===== config.mk =====
export PLATFORM = asap7
export DESIGN_NAME = apb_master
export DESIGN_NICKNAME = d
export VERILOG_FILES = /design/src/rtl/apb_master.sv
export SDC_FILE = /design/constraint.sdc
export NUM_CORES = 1
export LEC_CHECK = 0
export ABC_CLOCK_PERIOD_IN_PS = 270
export BUFFER_PORTS_ARGS = -buffer_cell BUFx3_ASAP7_75t_R
export CELL_PAD_IN_SITES_DETAIL_PLACEMENT = 1
export CELL_PAD_IN_SITES_GLOBAL_PLACEMENT = 2
export CORE_MARGIN = 1.5
export CORE_UTILIZATION = 35
export CORNER = TC
export CTS_CLUSTER_SIZE = 16
export DETAILED_ROUTE_END_ITERATION = 10
export PLACE_DENSITY_LB_ADDON = 0.08
export SLEW_MARGIN = 40
export SYNTH_ARGS = -nofsm -noshare
export SYNTH_HDL_FRONTEND = slang
export SYNTH_SLANG_ARGS = --single-unit

===== constraint.sdc =====
# times in ps, capacitances in fF
create_clock -name clk -period 270 [get_ports clk]
set_input_delay 54 -clock clk [delete_from_list [all_inputs] [get_ports clk]]
set_output_delay 54 -clock clk [all_outputs]
set_load 10 [all_outputs]

===== src/rtl/apb_master.sv =====
// APB initiator: buffers processor commands in a small circular FIFO and runs
// them one at a time as APB transfers, returning one response pulse per command.
module apb_master #(
    parameter int FIFO_DEPTH = 4,
    parameter int RD_TIMEOUT = 8
) (
    input  logic                          clk,
    input  logic                          rst,
    input  logic                          cmd_valid,
    output logic                          cmd_ready,
    input  logic                          cmd_write,
    input  logic [31:0]                   cmd_addr,
    input  logic [31:0]                   cmd_wdata,
    output logic                          rsp_valid,
    output logic                          rsp_write,
    output logic [31:0]                   rsp_rdata,
    output logic                          rsp_err,
    output logic                          psel,
    output logic                          penable,
    output logic                          pwrite,
    output logic [31:0]                   paddr,
    output logic [31:0]                   pwdata,
    input  logic                          valid,
    input  logic [31:0]                   prdata,
    output logic                          busy,
    output logic [$clog2(FIFO_DEPTH):0]   fifo_count,
    output logic [1:0]                    dbg_state
);
    localparam int AW    = $clog2(FIFO_DEPTH);
    localparam int CNT_W = AW + 1;
    localparam int TW    = $clog2(RD_TIMEOUT + 1);
    localparam logic [TW-1:0]    TO_LAST  = TW'(RD_TIMEOUT - 1);
    localparam logic [CNT_W-1:0] FULL_CNT = CNT_W'(FIFO_DEPTH);

    typedef enum logic [1:0] {
        S_IDLE   = 2'd0,
        S_SETUP  = 2'd1,
        S_ACCESS = 2'd2,
        S_RWAIT  = 2'd3
    } state_e;

    state_e           state_q, state_d;
    logic [64:0]      mem_q [FIFO_DEPTH];
    logic [AW-1:0]    wr_ptr_q, wr_ptr_d, rd_ptr_q, rd_ptr_d;
    logic [CNT_W-1:0] count_q, count_d;
    logic [TW-1:0]    wait_q, wait_d;
    logic             psel_q, psel_d, penable_q, penable_d, pwrite_q, pwrite_d;
    logic [31:0]      paddr_q, paddr_d, pwdata_q, pwdata_d;
    logic             rsp_valid_q, rsp_valid_d, rsp_write_q, rsp_write_d;
    logic             rsp_err_q, rsp_err_d;
    logic [31:0]      rsp_rdata_q, rsp_rdata_d;
    logic             full, empty, push, pop;
    logic [64:0]      head;

    // Handshakes: a command moves on a rising edge where cmd_valid && cmd_ready;
    // cmd_ready depends only on registered occupancy. rsp_valid is a one-cycle
    // pulse with no ready, so the requester must take it when it appears.
    assign full  = (count_q == FULL_CNT);
    assign empty = (count_q == '0);
    assign push  = cmd_valid && !full;
    assign head  = mem_q[rd_ptr_q];

    always_comb begin
        state_d     = state_q;
        wait_d      = wait_q;
        psel_d      = psel_q;
        penable_d   = penable_q;
        pwrite_d    = pwrite_q;
        paddr_d     = paddr_q;
        pwdata_d    = pwdata_q;
        rsp_valid_d = 1'b0;
        rsp_write_d = rsp_write_q;
        rsp_err_d   = rsp_err_q;
        rsp_rdata_d = rsp_rdata_q;
        pop         = 1'b0;

        case (state_q)
            S_IDLE: begin
                if (!empty) begin
                    pop       = 1'b1;
                    psel_d    = 1'b1;
                    penable_d = 1'b0;
                    pwrite_d  = head[64];
                    paddr_d   = head[63:32];
                    pwdata_d  = head[31:0];
                    state_d   = S_SETUP;
                end
            end
            S_SETUP: begin
                penable_d = 1'b1;
                state_d   = S_ACCESS;
            end
            S_ACCESS: begin
                psel_d    = 1'b0;
                penable_d = 1'b0;
                if (pwrite_q) begin
                    rsp_valid_d = 1'b1;
                    rsp_write_d = 1'b1;
                    rsp_err_d   = 1'b0;
                    state_d     = S_IDLE;
                end else begin
                    wait_d  = '0;
                    state_d = S_RWAIT;
                end
            end
            S_RWAIT: begin
                // A late valid still wins over the timeout in the final wait cycle.
                if (valid) begin
                    rsp_valid_d = 1'b1;
                    rsp_write_d = 1'b0;
                    rsp_err_d   = 1'b0;
                    rsp_rdata_d = prdata;
                    state_d     = S_IDLE;
                end else if (wait_q == TO_LAST) begin
                    rsp_valid_d = 1'b1;
                    rsp_write_d = 1'b0;
                    rsp_err_d   = 1'b1;
                    rsp_rdata_d = 32'hFFFF_FFFF;
                    state_d     = S_IDLE;
                end else begin
                    wait_d = wait_q + TW'(1);
                end
            end
            default: state_d = S_IDLE;
        endcase

        wr_ptr_d = push ? wr_ptr_q + AW'(1) : wr_ptr_q;
        rd_ptr_d = pop  ? rd_ptr_q + AW'(1) : rd_ptr_q;
        count_d  = count_q;
        if (push && !pop) begin
            count_d = count_q + CNT_W'(1);
        end else if (!push && pop) begin
            count_d = count_q - CNT_W'(1);
        end
    end

    always_ff @(posedge clk or negedge rst) begin
        if (!rst) begin
            state_q     <= S_IDLE;
            wait_q      <= '0;
            wr_ptr_q    <= '0;
            rd_ptr_q    <= '0;
            count_q     <= '0;
            psel_q      <= 1'b0;
            penable_q   <= 1'b0;
            pwrite_q    <= 1'b0;
            paddr_q     <= '0;
            pwdata_q    <= '0;
            rsp_valid_q <= 1'b0;
            rsp_write_q <= 1'b0;
            rsp_err_q   <= 1'b0;
            rsp_rdata_q <= '0;
        end else begin
            state_q     <= state_d;
            wait_q      <= wait_d;
            wr_ptr_q    <= wr_ptr_d;
            rd_ptr_q    <= rd_ptr_d;
            count_q     <= count_d;
            psel_q      <= psel_d;
            penable_q   <= penable_d;
            pwrite_q    <= pwrite_d;
            paddr_q     <= paddr_d;
            pwdata_q    <= pwdata_d;
            rsp_valid_q <= rsp_valid_d;
            rsp_write_q <= rsp_write_d;
            rsp_err_q   <= rsp_err_d;
            rsp_rdata_q <= rsp_rdata_d;
        end
    end

    // Storage needs no reset: an entry is only read after it has been written.
    always_ff @(posedge clk) begin
        if (push) begin
            mem_q[wr_ptr_q] <= {cmd_write, cmd_addr, cmd_wdata};
        end
    end

    assign cmd_ready  = !full;
    assign psel       = psel_q;
    assign penable    = penable_q;
    assign pwrite     = pwrite_q;
    assign paddr      = paddr_q;
    assign pwdata     = pwdata_q;
    assign rsp_valid  = rsp_valid_q;
    assign rsp_write  = rsp_write_q;
    assign rsp_err    = rsp_err_q;
    assign rsp_rdata  = rsp_rdata_q;
    assign busy       = (state_q != S_IDLE) || !empty;
    assign fifo_count = count_q;
    assign dbg_state  = state_q;

endmodule


===== asap7_excerpts/config.mk =====
# Excerpt of asap7/config.mk
# A value set with ?= is a default, which the design's own settings replace.
export DONT_USE_CELLS          = *x1p*_ASAP7* *xp*_ASAP7*
export DONT_USE_CELLS          += SDF* ICG*
export PLACE_DENSITY ?= 0.60
export MIN_ROUTING_LAYER       ?= M2
export MIN_CLK_ROUTING_LAYER   ?= M4
export MAX_ROUTING_LAYER       ?= M7

===== asap7_excerpts/tech.lef =====
# Excerpt of asap7/lef/asap7_tech_1x_201209.lef
LAYER M2
  TYPE ROUTING ;
  DIRECTION HORIZONTAL ;
  WIDTH 0.018 ;
  PITCH 0.045 0.036 ;
END M2
LAYER M3
  TYPE ROUTING ;
  DIRECTION VERTICAL ;
  PITCH 0.036 ;
  WIDTH 0.018 ;
END M3
LAYER M4
  TYPE ROUTING ;
  DIRECTION HORIZONTAL ;
  PITCH 0.048 ;
  WIDTH 0.024 ;
END M4
LAYER M5
  TYPE ROUTING ;
  DIRECTION VERTICAL ;
  PITCH 0.048 ;
  WIDTH 0.024 ;
END M5
LAYER M6
  TYPE ROUTING ;
  DIRECTION HORIZONTAL ;
  PITCH 0.064 ;
  WIDTH 0.032 ;
END M6
LAYER M7
  TYPE ROUTING ;
  DIRECTION VERTICAL ;
  PITCH 0.064 ;
  WIDTH 0.032 ;
  TYPE ROUTING ;
  DIRECTION VERTICAL ;
END M7
# Excerpt of asap7/lef/asap7sc7p5t_28_R_1x_220121a.lef
SITE asap7sc7p5t
  CLASS CORE ;
  SIZE 0.054 BY 0.270 ;
END asap7sc7p5t

===== asap7_excerpts/setRC.tcl =====
# Excerpt of asap7/setRC.tcl
# Resistance in kohm and capacitance in fF, per um of wire. Final timing uses extracted values instead.
set_layer_rc -layer M2 -resistance 4.62311E-02 -capacitance 1.84542E-01
set_layer_rc -layer M3 -resistance 3.63251E-02 -capacitance 1.53955E-01
set_layer_rc -layer M4 -resistance 2.03083E-02 -capacitance 1.89434E-01
set_layer_rc -layer M5 -resistance 1.93005E-02 -capacitance 1.71593E-01
set_layer_rc -layer M6 -resistance 1.18619E-02 -capacitance 1.76146E-01
set_layer_rc -layer M7 -resistance 1.25311E-02 -capacitance 1.47030E-01
set_wire_rc -signal -resistance 3.23151E-02 -capacitance 1.73323E-01
set_wire_rc -clock -resistance 5.13971E-02 -capacitance 1.44549E-01

===== asap7_excerpts/cells.lib =====
/* An excerpt, not the whole library; the values are those that the flow read. It holds, for a
   selection of cell families, the type with the most total area after synthesis of the first run.
   Some cells of the worst setup path after layout of the first run are included. Delay tables are
   given for some arcs of that path, cut to the rows and columns near its slews and loads. Further
   tables are examples, with their first few index points only. Units and nominal conditions, the
   same in each file, are given once. Other cells, attributes and tables are omitted. */
/* asap7/lib/NLDM/asap7sc7p5t_AO_RVT_TT_nldm_211120.lib.gz */
library (asap7sc7p5t_AO_RVT_TT_nldm_211120) {
  delay_model : table_lookup;
  capacitive_load_unit (1,ff);
  leakage_power_unit : "1pW";
  time_unit : "1ps";
  voltage_unit : "1V";
  input_threshold_pct_fall : 50;
  input_threshold_pct_rise : 50;
  nom_temperature : 25;
  nom_voltage : 0.7;
  output_threshold_pct_fall : 50;
  output_threshold_pct_rise : 50;
  slew_lower_threshold_pct_fall : 10;
  slew_lower_threshold_pct_rise : 10;
  slew_upper_threshold_pct_fall : 90;
  slew_upper_threshold_pct_rise : 90;
  operating_conditions (PVT_0P7V_25C) {
    process : 1;
    temperature : 25;
    voltage : 0.7;
  }
  power_lut_template (power_template_7x7_x1) {
    variable_1 : input_transition_time;
    variable_2 : total_output_net_capacitance;
  }
  cell (AO21x1_ASAP7_75t_R) {
    area : 0.08748;
    leakage_power () {
      value : 121.333;
    }
    pin (Y) {
      direction : output;
      function : "(A1 * A2) + (B)";
      internal_power () {
        related_pin : "B";
        when : "(!A1 * !A2)";
        rise_power (power_template_7x7_x1) {
          index_1 ("5, 10");
          index_2 ("0.72, 1.44, 2.88");
          values ( \
            "0.101072, 0.105126, 0.108445", \
            "0.096912, 0.100737, 0.104178" \
          );
        }
      }
    }
    pin (A1) {
      direction : input;
      capacitance : 0.556025;
    }
    pin (A2) {
      direction : input;
      capacitance : 0.57002;
    }
    pin (B) {
      direction : input;
      capacitance : 0.570737;
    }
  }
}
/* asap7/lib/NLDM/asap7sc7p5t_INVBUF_RVT_TT_nldm_220122.lib.gz */
library (asap7sc7p5t_INVBUF_RVT_TT_nldm_211120) {
  lu_table_template (delay_template_7x7_x1) {
    variable_1 : input_net_transition;
    variable_2 : total_output_net_capacitance;
  }
  cell (BUFx3_ASAP7_75t_R) {
    area : 0.08748;
    pin (Y) {
      direction : output;
      function : "A";
      timing () {
        related_pin : "A";
        timing_sense : positive_unate;
        timing_type : combinational;
        cell_fall (delay_template_7x7_x1) {
          index_1 ("40, 80");
          index_2 ("1.44, 2.88");
          values ( \
            "28.2286, 30.5576", \
            "36.802, 39.3076" \
          );
        }
      }
    }
    pin (A) {
      direction : input;
      capacitance : 0.62959;
    }
  }
  cell (BUFx6f_ASAP7_75t_R) {
    area : 0.1458;
    pin (Y) {
      direction : output;
      function : "A";
      timing () {
        related_pin : "A";
        timing_sense : positive_unate;
        timing_type : combinational;
        cell_rise (delay_template_7x7_x1) {
          index_1 ("10, 20, 40");
          index_2 ("2.88, 5.76, 11.52, 23.04");
          values ( \
            "16.4199, 18.8364, 23.095, 31.0416", \
            "19.7255, 22.1322, 26.3731, 34.3126", \
            "24.7103, 27.1907, 31.4782, 39.4574" \
          );
        }
      }
    }
    pin (A) {
      direction : input;
      capacitance : 1.20287;
    }
  }
}
/* asap7/lib/NLDM/asap7sc7p5t_OA_RVT_TT_nldm_211120.lib.gz */
library (asap7sc7p5t_OA_RVT_TT_nldm_211120) {
  cell (OA211x2_ASAP7_75t_R) {
    area : 0.11664;
    leakage_power () {
      value : 158.446;
    }
    pin (Y) {
      direction : output;
      function : "(A1 * B * C) + (A2 * B * C)";
    }
    pin (A1) {
      direction : input;
      capacitance : 0.488092;
    }
    pin (A2) {
      direction : input;
      capacitance : 0.516908;
    }
    pin (B) {
      direction : input;
      capacitance : 0.393812;
    }
    pin (C) {
      direction : input;
      capacitance : 0.404454;
    }
  }
}
/* asap7/lib/NLDM/asap7sc7p5t_SEQ_RVT_TT_nldm_220123.lib */
library (asap7sc7p5t_SEQ_RVT_TT_nldm_220123) {
  lu_table_template (delay_template_7x7) {
    variable_1 : input_net_transition;
    variable_2 : total_output_net_capacitance;
  }
  power_lut_template (passive_power_template_7x1) {
    variable_1 : input_transition_time;
  }
  cell (DFFASRHQNx1_ASAP7_75t_R) {
    area : 0.37908;
    pin (QN) {
      direction : output;
      function : "IQN";
      timing () {
        related_pin : "CLK";
        timing_sense : non_unate;
        timing_type : rising_edge;
        cell_fall (delay_template_7x7) {
          index_1 ("10, 20");
          index_2 ("2.88, 5.76");
          values ( \
            "68.9454, 82.3745", \
            "72.3062, 85.7377" \
          );
        }
      }
    }
    pin (CLK) {
      direction : input;
      capacitance : 0.462899;
    }
    pin (D) {
      direction : input;
      capacitance : 0.561679;
    }
    pin (RESETN) {
      direction : input;
      capacitance : 0.73979;
    }
    pin (SETN) {
      direction : input;
      capacitance : 1.07945;
    }
    ff (IQN,IQNN) {
      clear : "!SETN";
      clocked_on : "CLK";
      next_state : "!D";
      preset : "!RESETN";
    }
  }
  cell (DFFHQNx1_ASAP7_75t_R) {
    area : 0.2916;
    leakage_power () {
      value : 229.737;
    }
    pin (QN) {
      direction : output;
      function : "IQN";
    }
    pin (CLK) {
      direction : input;
      capacitance : 0.474736;
      internal_power () {
        when : "(!D * !QN)";
        fall_power (passive_power_template_7x1) {
          index_1 ("5, 10, 20");
          values ( \
            "0.573837, 0.570405, 0.564506" \
          );
        }
      }
    }
    pin (D) {
      direction : input;
      capacitance : 0.558822;
    }
    ff (IQN,IQNN) {
      clocked_on : "CLK";
      next_state : "!D";
    }
  }
}
/* asap7/lib/NLDM/asap7sc7p5t_SIMPLE_RVT_TT_nldm_211120.lib.gz */
library (asap7sc7p5t_SIMPLE_RVT_TT_nldm_211120) {
  lu_table_template (delay_template_7x7_x1) {
    variable_1 : input_net_transition;
    variable_2 : total_output_net_capacitance;
  }
  cell (NAND2x2_ASAP7_75t_R) {
    area : 0.1458;
    pin (Y) {
      direction : output;
      function : "(!A) + (!B)";
      timing () {
        related_pin : "B";
        timing_sense : negative_unate;
        timing_type : combinational;
        cell_rise (delay_template_7x7_x1) {
          index_1 ("10, 20, 40");
          index_2 ("1.44, 2.88");
          values ( \
            "10.295, 13.3457", \
            "13.4508, 16.9193", \
            "17.9853, 22.6464" \
          );
        }
      }
    }
    pin (A) {
      direction : input;
      capacitance : 1.92205;
    }
    pin (B) {
      direction : input;
      capacitance : 2.03952;
    }
  }
  cell (OR2x2_ASAP7_75t_R) {
    area : 0.08748;
    pin (Y) {
      direction : output;
      function : "(A) + (B)";
      timing () {
        related_pin : "B";
        timing_sense : positive_unate;
        timing_type : combinational;
        cell_rise (delay_template_7x7_x1) {
          index_1 ("10, 20");
          index_2 ("2.88, 5.76");
          values ( \
            "23.0386, 29.118", \
            "26.2979, 32.3602" \
          );
        }
      }
    }
    pin (A) {
      direction : input;
      capacitance : 0.506717;
    }
    pin (B) {
      direction : input;
      capacitance : 0.520764;
    }
  }
}

# The excerpt's cells in the synthesized netlist of the first run
[synth_cell_usage]
columns = ["cell_type", "n", "area_um2"]
rows = [
  ["DFFHQNx1", 260, 75.816],
  ["DFFASRHQNx1", 115, 43.594],
  ["AO21x1", 219, 19.158],
  ["OA211x2", 137, 15.980],
  ["BUFx6f", 24, 3.499],
  ["BUFx3", 32, 2.799],
  ["OR2x2", 3, 0.262],
  ["NAND2x2", 1, 0.146],
  ["types not in the excerpt (25)", 1020, 83.208],
  ["all cells", 1811, 244.463],
]

# Slew, load and delay along the final worst setup path of the first run
# Extracted parasitics: loads include the wires, and delays are computed at the effective capacitance, not at the whole load.
[layout_path_start]
path_kind = "reg2out"
launch_clk_at_ps = 97.4
[layout_arcs]
columns = ["cell_type", "pins", "edges", "wire_delay_in_ps", "input_slew_ps", "fanout", "load_cap_fF", "arc_delay_ps", "out_arrival_ps"]
rows = [
  ["DFFASRHQNx1", "CLK->QN", "rise->fall", 0.0, 14.5, 5, 4.39, 77.4, 174.8],
  ["BUFx3", "A->Y", "fall->fall", 0.2, 50.0, 1, 2.15, 31.5, 206.4],
  ["NAND2x2", "B->Y", "fall->rise", 0.2, 11.2, 2, 1.43, 10.6, 217.2],
  ["OR2x2", "B->Y", "rise->rise", 0.1, 13.8, 2, 3.21, 24.7, 242.0],
  ["BUFx6f", "A->Y", "rise->rise", 0.8, 19.2, 1, 10.25, 24.7, 267.5],
]
[layout_path_end]
arrival_ps = 268.5
t_required_ps = 216.0
setup_slack_ps = -52.5

==> results of run 1 <==
==> routing by layer <==
metal / global-route usage (%) / vias up / routed length (um) / share of wire (%)
M3: 17.8 / 665 / 3380 / 48
M5: 1.48 / 0 / 191 / 2.7
M4: 1.77 / 151 / 371 / 5.3
M2: 21.4 / 10687 / 3060 / 44
M7: 0 / - / 0 / 0
M1: - / 7076 / - / -
M6: 0 / 0 / 0 / 0
==> synthesized netlist by cell type (2+ instances only) <==
cell type      n
DFFASRHQNx1  115
XNOR2x2        4
OAI21x1        4
OR3x1         71
AOI21x1       67
BUFx3         32
INVx1        278
AOI22x1       32
AND3x1        69
BUFx12f        5
AND2x2         5
DFFHQNx1     260
BUFx2         80
NOR2x1       136
AO21x2        49
OA21x2        66
OA211x2      137
OR4x1          4
OAI22x1        2
NAND2x1      136
BUFx6f        24
AO21x1       219
BUFx4f         4
OR2x2          3
==> cell type report <==
type | instances | area, sq um
multi-input combinational | 1012 | 101
tap | 243 | 7.09
clock inverter | 2 | 0.496
timing repair buffer | 631 | 63.6
fill | 4479 | 373
tie | 115 | 5.03
sequential | 375 | 119
inverter | 278 | 12.5
clock buffer | 47 | 9.68
==> kinds of logic after synthesis <==
logic type      count (synthesis)  synth area share [%]
buf+inv                       423                  10.7
flops                         375                  48.8
compound gates                578                  24.7
simple gates                  429                  15.4
xor+xnor                        5                 0.328
other cells                     1                0.0179
==> sequential cells by signal, summed over array words and instances, names as in the netlist, 2 cells and up <==
signal      cells
dbg_state       2
fifo_count      3
mem_q         260
paddr          32
pwdata         32
rd_ptr_q        2
rsp_rdata      32
wait_q          4
wr_ptr_q        2
==> layout by cell type, fill, tap and decap left out, types with 6 or more instances in the layout <==
cell           n
AOI22x1       32
INVx1        270
BUFx4          6
BUFx12f       34
NOR2x1       106
OA211x2      137
TIEHIx1      115
AOI21x1       67
BUFx8          6
AO21x2        49
BUFx3        259
OA21x2        66
DFFASRHQNx1  115
NAND2x1      132
OR3x1         71
BUFx4f        17
AND3x1        69
BUFx2        265
AO21x1       219
BUFx16f       30
BUFx6f        58
DFFHQNx1     260
NOR2x2        30
==> power groups by stage <==
stage          clock, mW  combinational, mW  sequential [mW]
2_1_floorplan          0               4.37             3.64
3_3_place_gp           0               5.17             3.68
3_5_place_dp           0               5.19             3.69
4_1_cts             1.37               5.51             3.63
5_1_grt             1.42               6.25             3.69
6_report            1.34               5.99             3.65
==> what timing repair did <==
action,4_1_cts,5_1_grt
endpoints found under the setup margin,40,363
hold buffers,245,0
setup buffers,35,41
cloned,2,32
gates resized for setup,74,138
hold endpoints to repair,317,0
pin swaps,3,36
==> worst paths after layout <==
path	startpoint	to	slack, ps	depth (start not counted)
min in group asynchronous	rst	paddr[21]	16	4
hold / removal	cmd_addr[3]	mem_q[2][35]	5	4
hold reg to reg	rsp_rdata[22]	rsp_rdata[22]	59	1
setup / recovery	fifo_count[1]	cmd_ready	-53	4
setup reg to reg	fifo_count[1]	mem_q[1][14]	-41	8
max in group asynchronous	rst	paddr[15]	189	4
==> through the flow <==
| stage | std cells | utilization [%] | hold slack (ps) | setup TNS (ps) |
|---|---|---|---|---|
| after floorplan | 1925 | - | 32.8 | 0 |
| after global placement | 2302 | 39.0 | 59.1 | 0 |
| after detailed placement | 2302 | 39.0 | 59.1 | 0 |
| after CTS | 2633 | 44.0 | 0.0152 | -619 |
| after global routing | 2703 | 46.1 | -0.315 | -9709 |
| final | 2703 | 46.1 | 4.71 | -7325 |
==> worst min-delay path, delay by kind of cell <==
kind | cells | cell delay, ps
AO/OA/AOI/OAI | 1 | 17
buffers and inverters | 2 | 31
AND/OR/NAND/NOR | 1 | 14
==> run_results.csv, run 1 <==
group,metric,value,unit
sta,timing.slew.headroom,41.3,%
grt,grt_max_degree,59,
worst_setup_path,crit_fanout,5,
outcome,status,"finished with violations",
power_and_ir_drop,seq_power_share,33.2,%
sta,fin_ws,-52.5,ps
final_layout,antenna_cells,0,
sta,clock.fmax,3.10,GHz
power_and_ir_drop,p_int,6.70,mW
die,die_x,29.4,um
power_and_ir_drop,total_power,11.0,mW
clocking,h-tree-depth,1,
die,dieArea,866,sq um
grt,grt_pass1_wl,9.71,mm
worst_setup_path,slowest_delay,77,ps
route,wl,7.00,mm
power_and_ir_drop,comb_power_share,54.5,%
logic_synthesis,async_flop_share,30.7,%
worst_setup_path,crit_arrival,269,ps
worst_setup_path,startpoint_type,"register",
place,dp.final_hpwl,3.99,mm
sta,timing_hold_violations_final,0,
logic_synthesis,yosysSeqAreaShare,48.8,%
final_layout,num-nets-final,2541,
sta,rsz0062_at_grt,"yes",
place,placed_area,270,sq um
route,vias_per_cell,6.87,
power_and_ir_drop,clockPowerShare,12.2,%
place,dp_slack,3.96,ps
worst_setup_path,criticalPathCategory,"register to output port",
route,via_count,18579,
clocking,clkTransAtPathRegs,15,ps
outcome,violations,"negative setup slack",
clocking,cts_buffers,27,
flow_run,maxCapViolCount,0,
final_layout,drive_gt1_share,40.3,%
die,core,692,sq um
grt,overflow,0,
sta,fin_crit,323,ps
logic_synthesis,yosysTopAreaCellShare,31.0,%
route,routedWlPerCell,2.59,um
logic_synthesis,synth_area_leader_cell,"DFFHQNx1",
final_layout,area_growth_syn_to_layout,30.5,%
grt,grt_pass1_vias,17066,
logic_synthesis,synth_cells,1811,
route,dr.pass1.iters,4,
place,gp_congestion,0.547,
sta,setup_viol,319,
power_and_ir_drop,p_per_area,34400,mW/mm^2
logic_synthesis,syn_avg_cell_area,0.135,sq um
logic_synthesis,synth.ff_latch_count,375,
worst_setup_path,worstPathRequired,216,ps
worst_setup_path,crit_chain,"BUFx3 -> NAND2x2 -> OR2x2 -> BUFx6f",
worst_setup_path,cp-end-kind,"output port",
place,port_buffers,209,
route,ant_nets,0,
clocking,insertion_delay,99,ps
logic_synthesis,syn_area,244,sq um
logic_synthesis,yosys-top-cells-area,"DFFHQNx1, DFFASRHQNx1, AO21x1, OA211x2, INVx1",
sta,worst_pin_slew,188,ps
worst_setup_path,critical_path.slowest_cell,"DFFASRHQNx1",
sta,finalMaxSlewViolations,0,
logic_synthesis,ys_types,33,
power_and_ir_drop,switchingPower,4.28,mW
worst_setup_path,cpLargestDelayFamily,"flip-flops",
clocking,cts_tree,"built",
route,drtIter0Drc,358,
die,io_pins,210,
power_and_ir_drop,p_sw_share,39.0,%
clocking,root_buffer,"BUFx8",
final_layout,final_area,319,sq um
die,floorplan.initialDensity,35.3,%
worst_setup_path,crit_buf_inv,2,
die,rows,97,
logic_synthesis,synth_ff_type,"DFFHQNx1",
sta,clock_skew,10.1,ps
power_and_ir_drop,ir_drop,11800,uV
sta,timing.final.crit_share,119,%
clocking,cts_sinks,375,
logic_synthesis,yosys_warnings,1,
min_path,hold_class,"primary input to register",
die,die_y,29.4,um
route,drc,0,
clocking,clock_path_buffers,3,
grt,grt_usage,8.74,%
power_and_ir_drop,p_leak,273,nW
(Power assumes the default switching activity.)
==> inputs of run 2 (changes only) <==
CORE_UTILIZATION = 39   (was 35)
==> run_results.csv, run 2 (synthesis gave the netlist of run 1 again) <==
group,metric,value,unit
place,dp.cells,2235,
clocking,cts_buffers,27,
power_and_ir_drop,p_leak,293,nW
sta,clock.fmax,3.20,GHz
worst_setup_path,r2r_slack,-41,ps
die,core,621,sq um
sta,timing_hold_violations_final,0,
grt,grt_pass1_wl,9.35,mm
clocking,cts_tree,"built",
power_and_ir_drop,comb_power_share,55.4,%
sta,rsz0062_at_grt,"yes",
place,port_buffers,209,
sta,fin_ws,-42.6,ps
die,die_y,28.0,um
worst_setup_path,critical_path.slowest_cell,"DFFASRHQNx1",
clocking,cts_sinks,375,
worst_setup_path,crit_chain,"BUFx3 -> NAND2x2 -> OR2x2 -> BUFx6f",
grt,overflow,0,
clocking,insertion_delay,99,ps
power_and_ir_drop,total_power,11.3,mW
worst_setup_path,reg2reg_depth,10,
power_and_ir_drop,switchingPower,4.38,mW
clocking,clkTransAtPathRegs,15,ps
route,vias_per_cell,7.15,
clocking,root_buffer,"BUFx8",
final_layout,drive_gt1_share,43.2,%
flow_run,maxCapViolCount,0,
min_path,hold_class,"primary input to register",
grt,grt_max_degree,91,
route,via_count,18919,
sta,fin_crit,313,ps
route,drc,0,
clocking,h-tree-depth,1,
sta,clock_skew,10.6,ps
final_layout,max_flop_register,"mem_q",
route,ant_nets,0,
power_and_ir_drop,clockPowerShare,11.7,%
min_path,holdPathEnd,"mem_q[0][24]",
final_layout,mostFrequentLayoutCell,"INVx1",
place,gp_congestion,0.543,
power_and_ir_drop,seq_power_share,32.9,%
sta,setup_viol,301,
power_and_ir_drop,p_sw_share,38.9,%
final_layout,largest_register_ffs,260,
sta,hold_ws,3.68,ps
die,rows,92,
power_and_ir_drop,p_per_area,34500,mW/mm^2
worst_setup_path,slowest_delay,70,ps
final_layout,fillers,4136,
grt,grt_pass1_vias,16942,
worst_setup_path,r2r_end,"mem_q[2][62]",
final_layout,area_growth_syn_to_layout,33.8,%
route,drtIter0Drc,404,
sta,timing.final.crit_share,116,%
die,floorplan.initialDensity,39.4,%
final_layout,num-nets-final,2543,
sta,worst_pin_slew,128,ps
route,routedWlPerCell,2.62,um
grt,grt_usage,9.05,%
clocking,clock_path_buffers,3,
outcome,status,"finished with violations",
worst_setup_path,criticalPathCategory,"register to output port",
worst_setup_path,startpoint_type,"register",
die,io_pins,210,
route,dr.pass1.iters,4,
final_layout,layout_common_cells,"INVx1, BUFx3, DFFHQNx1",
power_and_ir_drop,p_int,6.89,mW
route,wl,6.94,mm
sta,finalMaxSlewViolations,0,
die,die_x,28.0,um
min_path,whs_path_depth,3,
worst_setup_path,cp-end-kind,"output port",
sta,fin_setup_tns,-5818,ps
worst_setup_path,reg2reg_from,"fifo_count[1]",
worst_setup_path,crit_arrival,259,ps
min_path,hp-start,"cmd_wdata[24]",
worst_setup_path,worstPathRequired,216,ps
worst_setup_path,crit_fanout,3,
sta,timing.slew.headroom,60.1,%
final_layout,final-instance-count-excl-fill,2645,
final_layout,antenna_cells,0,
die,dieArea,786,sq um
power_and_ir_drop,ir_drop,10800,uV
place,dp.final_hpwl,3.89,mm
outcome,violations,"negative setup slack",
run 2: cell types whose count changed in the layout (fill, tap and decap cells not counted), moves of 2 or more:
cell,change
BUFx12f,+32
BUFx3,+3
NOR2x2,+72
BUFx2,-25
NOR2x1,-72
BUFx4,-2
BUFx4f,-2
BUFx8,-3
AND2x4,+2
run 2: power by group through the flow:
| stage | logic (mW) | clock network [mW] | registers [mW] |
|---|---|---|---|
| after global placement | 5.10 | 0 | 3.68 |
| after detailed placement | 5.13 | 0 | 3.70 |
| after floorplan | 4.37 | 0 | 3.64 |
| final | 6.24 | 1.32 | 3.71 |
| after CTS | 5.37 | 1.34 | 3.64 |
| after global routing | 6.49 | 1.39 | 3.75 |
run 2: layer usage:
layer	GRT usage (%)	vias to the layer above	routed length, um	share of wire [%]
M7	0	-	0	0
M6	0	0	0	0
M5	1.59	0	172	2.5
M4	1.62	158	427	6.2
M3	18.8	826	3420	49
M2	21.9	10855	2910	42
M1	-	7080	-	-
run 2: cell type report:
class | count | area [sq um] | area share [%]
clock inverters | 1 | 0.350 | 0.107
multi-input cells | 1013 | 106 | 32.3
inverters | 278 | 12.5 | 3.81
repair buffers | 632 | 69.2 | 21.2
well taps | 184 | 5.37 | 1.64
flip-flops and latches | 375 | 119 | 36.5
clock buffers | 47 | 9.68 | 2.96
tie cells | 115 | 5.03 | 1.54
run 2: worst max path at each step:
stage	start	to	slack [ps]	cells past startpoint
after detailed placement	fifo_count[0]	mem_q[1][64]	9	5
after CTS	fifo_count[0]	cmd_ready	-44	4
final	fifo_count[1]	cmd_ready	-43	4
after global routing	fifo_count[1]	cmd_ready	-53	4
after floorplan	fifo_count[0]	mem_q[2][14]	18	6
after global placement	fifo_count[0]	mem_q[0][57]	12	4
run 2: through the flow:
step / utilization, % / area, sq um / setup slack (ps)
finish: 52.7 / 327 / -42.6
global route: 52.7 / 327 / -52.6
CTS: 47.8 / 297 / -43.6
detailed placement: 43.1 / 268 / 9.01
global placement: 43.1 / 268 / 11.9
floorplan: - / 249 / 17.7
run 2: what timing repair did:
item | 4_1_cts | 5_1_grt
gates resized for setup | 56 | 321
hold buffers | 212 | 8
setup endpoints to repair | 15 | 361
setup buffers | 23 | 62
pin swaps | 2 | 73
endpoints found under the hold margin | 310 | 10
gates cloned | 0 | 57
run 2: worst max-delay path, delay by kind of cell (launching register included):
family | cells | cell delay, ps
DFF | 1 | 70
and+or+nand+nor | 2 | 37
buffers and inverters | 2 | 53
==> inputs of run 3 (changes only) <==
ABC_CLOCK_PERIOD_IN_PS = 280   (was 270)
CORE_UTILIZATION = 36   (was 39)
HOLD_SLACK_MARGIN = 10.0   (was not set)
SLEW_MARGIN = 20   (was 40)
clock period = 280 ps   (was 270 ps; I/O delays follow)
==> run_results.csv, run 3 (synthesis gave the netlist of run 1 again) <==
group,metric,value,unit
sta,timing_hold_violations_final,0,
final_layout,layout_common_cells,"BUFx2, INVx1, DFFHQNx1",
clocking,clock_path_buffers,3,
grt,grt_usage,8.92,%
worst_setup_path,startpoint_type,"register",
power_and_ir_drop,ir_drop,9990,uV
final_layout,num-nets-final,2533,
min_path,hold_class,"primary input to register",
final_layout,area_growth_syn_to_layout,32.0,%
sta,fin_crit,323,ps
sta,timing.final.crit_share,115,%
route,ant_nets,0,
worst_setup_path,reg2reg_depth,8,
place,dp.final_hpwl,3.90,mm
place,port_buffers,209,
outcome,violations,"negative setup slack",
final_layout,fillers,4391,
die,floorplan.initialDensity,36.2,%
worst_setup_path,critical_path.slowest_cell,"DFFASRHQNx1",
sta,clock.fmax,3.10,GHz
final_layout,max_flop_register,"mem_q",
route,vias_per_cell,7.00,
route,wl_m2,3.10,mm
worst_setup_path,cp-end-kind,"output port",
sta,fin_setup_tns,-4843,ps
die,die_y,29.1,um
clocking,h-tree-depth,1,
route,routedWlPerCell,2.69,um
die,die_x,29.1,um
die,dieArea,844,sq um
die,rows,96,
worst_setup_path,slowest_delay,71,ps
clocking,cts_tree,"built",
sta,worst_pin_slew,172,ps
sta,finalMaxSlewViolations,0,
grt,overflow,0,
sta,clock_skew,11.7,ps
worst_setup_path,crit_arrival,267,ps
sta,timing.slew.headroom,46.2,%
route,drc,0,
place,gp_congestion,0.552,
route,drtIter0Drc,484,
final_layout,drive_gt1_share,42.0,%
min_path,whs_path_depth,4,
grt,grt_max_degree,105,
outcome,status,"finished with violations",
clocking,cts_sinks,375,
grt,grt_pass1_vias,17237,
sta,fin_ws,-42.8,ps
clocking,clkTransAtPathRegs,16,ps
route,routed-wl-m3,3.51,mm
final_layout,largest_register_ffs,260,
worst_setup_path,worstPathRequired,224,ps
clocking,cts_buffers,27,
final_layout,mostFrequentLayoutCell,"BUFx2",
route,dr.pass1.iters,4,
power_and_ir_drop,p_per_area,32800,mW/mm^2
clocking,root_buffer,"BUFx8",
final_layout,antenna_cells,0,
grt,grt_pass1_wl,9.61,mm
flow_run,maxCapViolCount,0,
power_and_ir_drop,p_leak,281,nW
place,dp_slack,6.63,ps
worst_setup_path,crit_fanout,3,
sta,rsz0062_at_grt,"yes",
route,wl,7.23,mm
sta,setup_viol,279,
clocking,insertion_delay,99,ps
worst_setup_path,criticalPathCategory,"register to output port",
worst_setup_path,crit_chain,"BUFx3 -> NAND2x2 -> OR2x2 -> BUFx6f",
route,via_count,18836,
die,io_pins,210,
route,dr_wl_m4,447,um
die,core,675,sq um
## run 3: cell count changes in the layout (fill, tap and decap cells not counted), moves of 3 or more
cell	previous run	this run
BUFx12f	66	38
BUFx16f	29	34
BUFx2	240	276
BUFx3	262	239
BUFx4f	15	8
BUFx6f	57	60
NAND2x1	133	122
NAND2x2	4	15
NOR2x1	34	69
NOR2x2	102	67
## run 3: area by class of cell
cell class	instances	area (sq um)	area share, %
Clock buffer	47	9.68	3.00
Clock inverter	1	0.350	0.108
Inverter	278	12.5	3.87
Multi-Input combinational cell	1015	104	32.3
Sequential cell	375	119	37.0
Tap cell	241	7.03	2.18
Tie cell	115	5.03	1.56
Timing Repair Buffer	620	64.6	20.0
## run 3: layer usage
layer,GRT usage (%),share of wire [%]
M6,0,0
M2,21.5,43
M3,18.6,49
M5,1.64,2.5
M4,1.63,6.2
M7,0,0
## run 3: path summary, 6_finish.rpt
check | from | to | slack [ps]
setup / recovery | fifo_count[0] | cmd_ready | -43
hold / removal | cmd_wdata[10] | mem_q[1][10] | 17
setup reg to reg | fifo_count[2] | mem_q[3][15] | -32
hold reg to reg | rsp_rdata[29] | rsp_rdata[29] | 59
max in group asynchronous | rst | pwdata[0] | 183
min in group asynchronous | rst | pwdata[21] | 23
## run 3: timing repair
action                                  CTS  global route
resized for setup                        54           215
setup buffers                            15            44
gates cloned                              0            47
endpoints found under the setup margin    8           269
pin swaps                                 9            21
hold endpoints to repair                322             6
hold buffers                            250             6
## run 3: power by group
| group | internal (mW) | switching (mW) | total, mW | leakage, nW |
|---|---|---|---|---|
| Combinational | 2.71 | 3.03 | 5.74 | 186 |
| Sequential | 3.01 | 0.556 | 3.57 | 81.1 |
| Clock | 0.694 | 0.588 | 1.28 | 14.5 |
## run 3: per-stage QoR
step,hold slack (ps),utilization (%),std cells,total power [mW],cell area (sq um)
2_1_floorplan,34.8,-,1925,7.72,249
3_5_place_dp,59.1,39.8,2283,8.52,268
5_1_grt,10.7,47.8,2692,11.0,323
6_report,16.6,47.8,2692,10.6,323
4_1_cts,10.1,44.5,2596,9.97,300
3_3_place_gp,59.1,39.8,2283,8.48,268
## run 3: worst max-delay path: cells and delay by family, from the launching register on
kind	cells	cell delay, ps
buf+inv	2	56
flops	1	71
simple gates	2	39
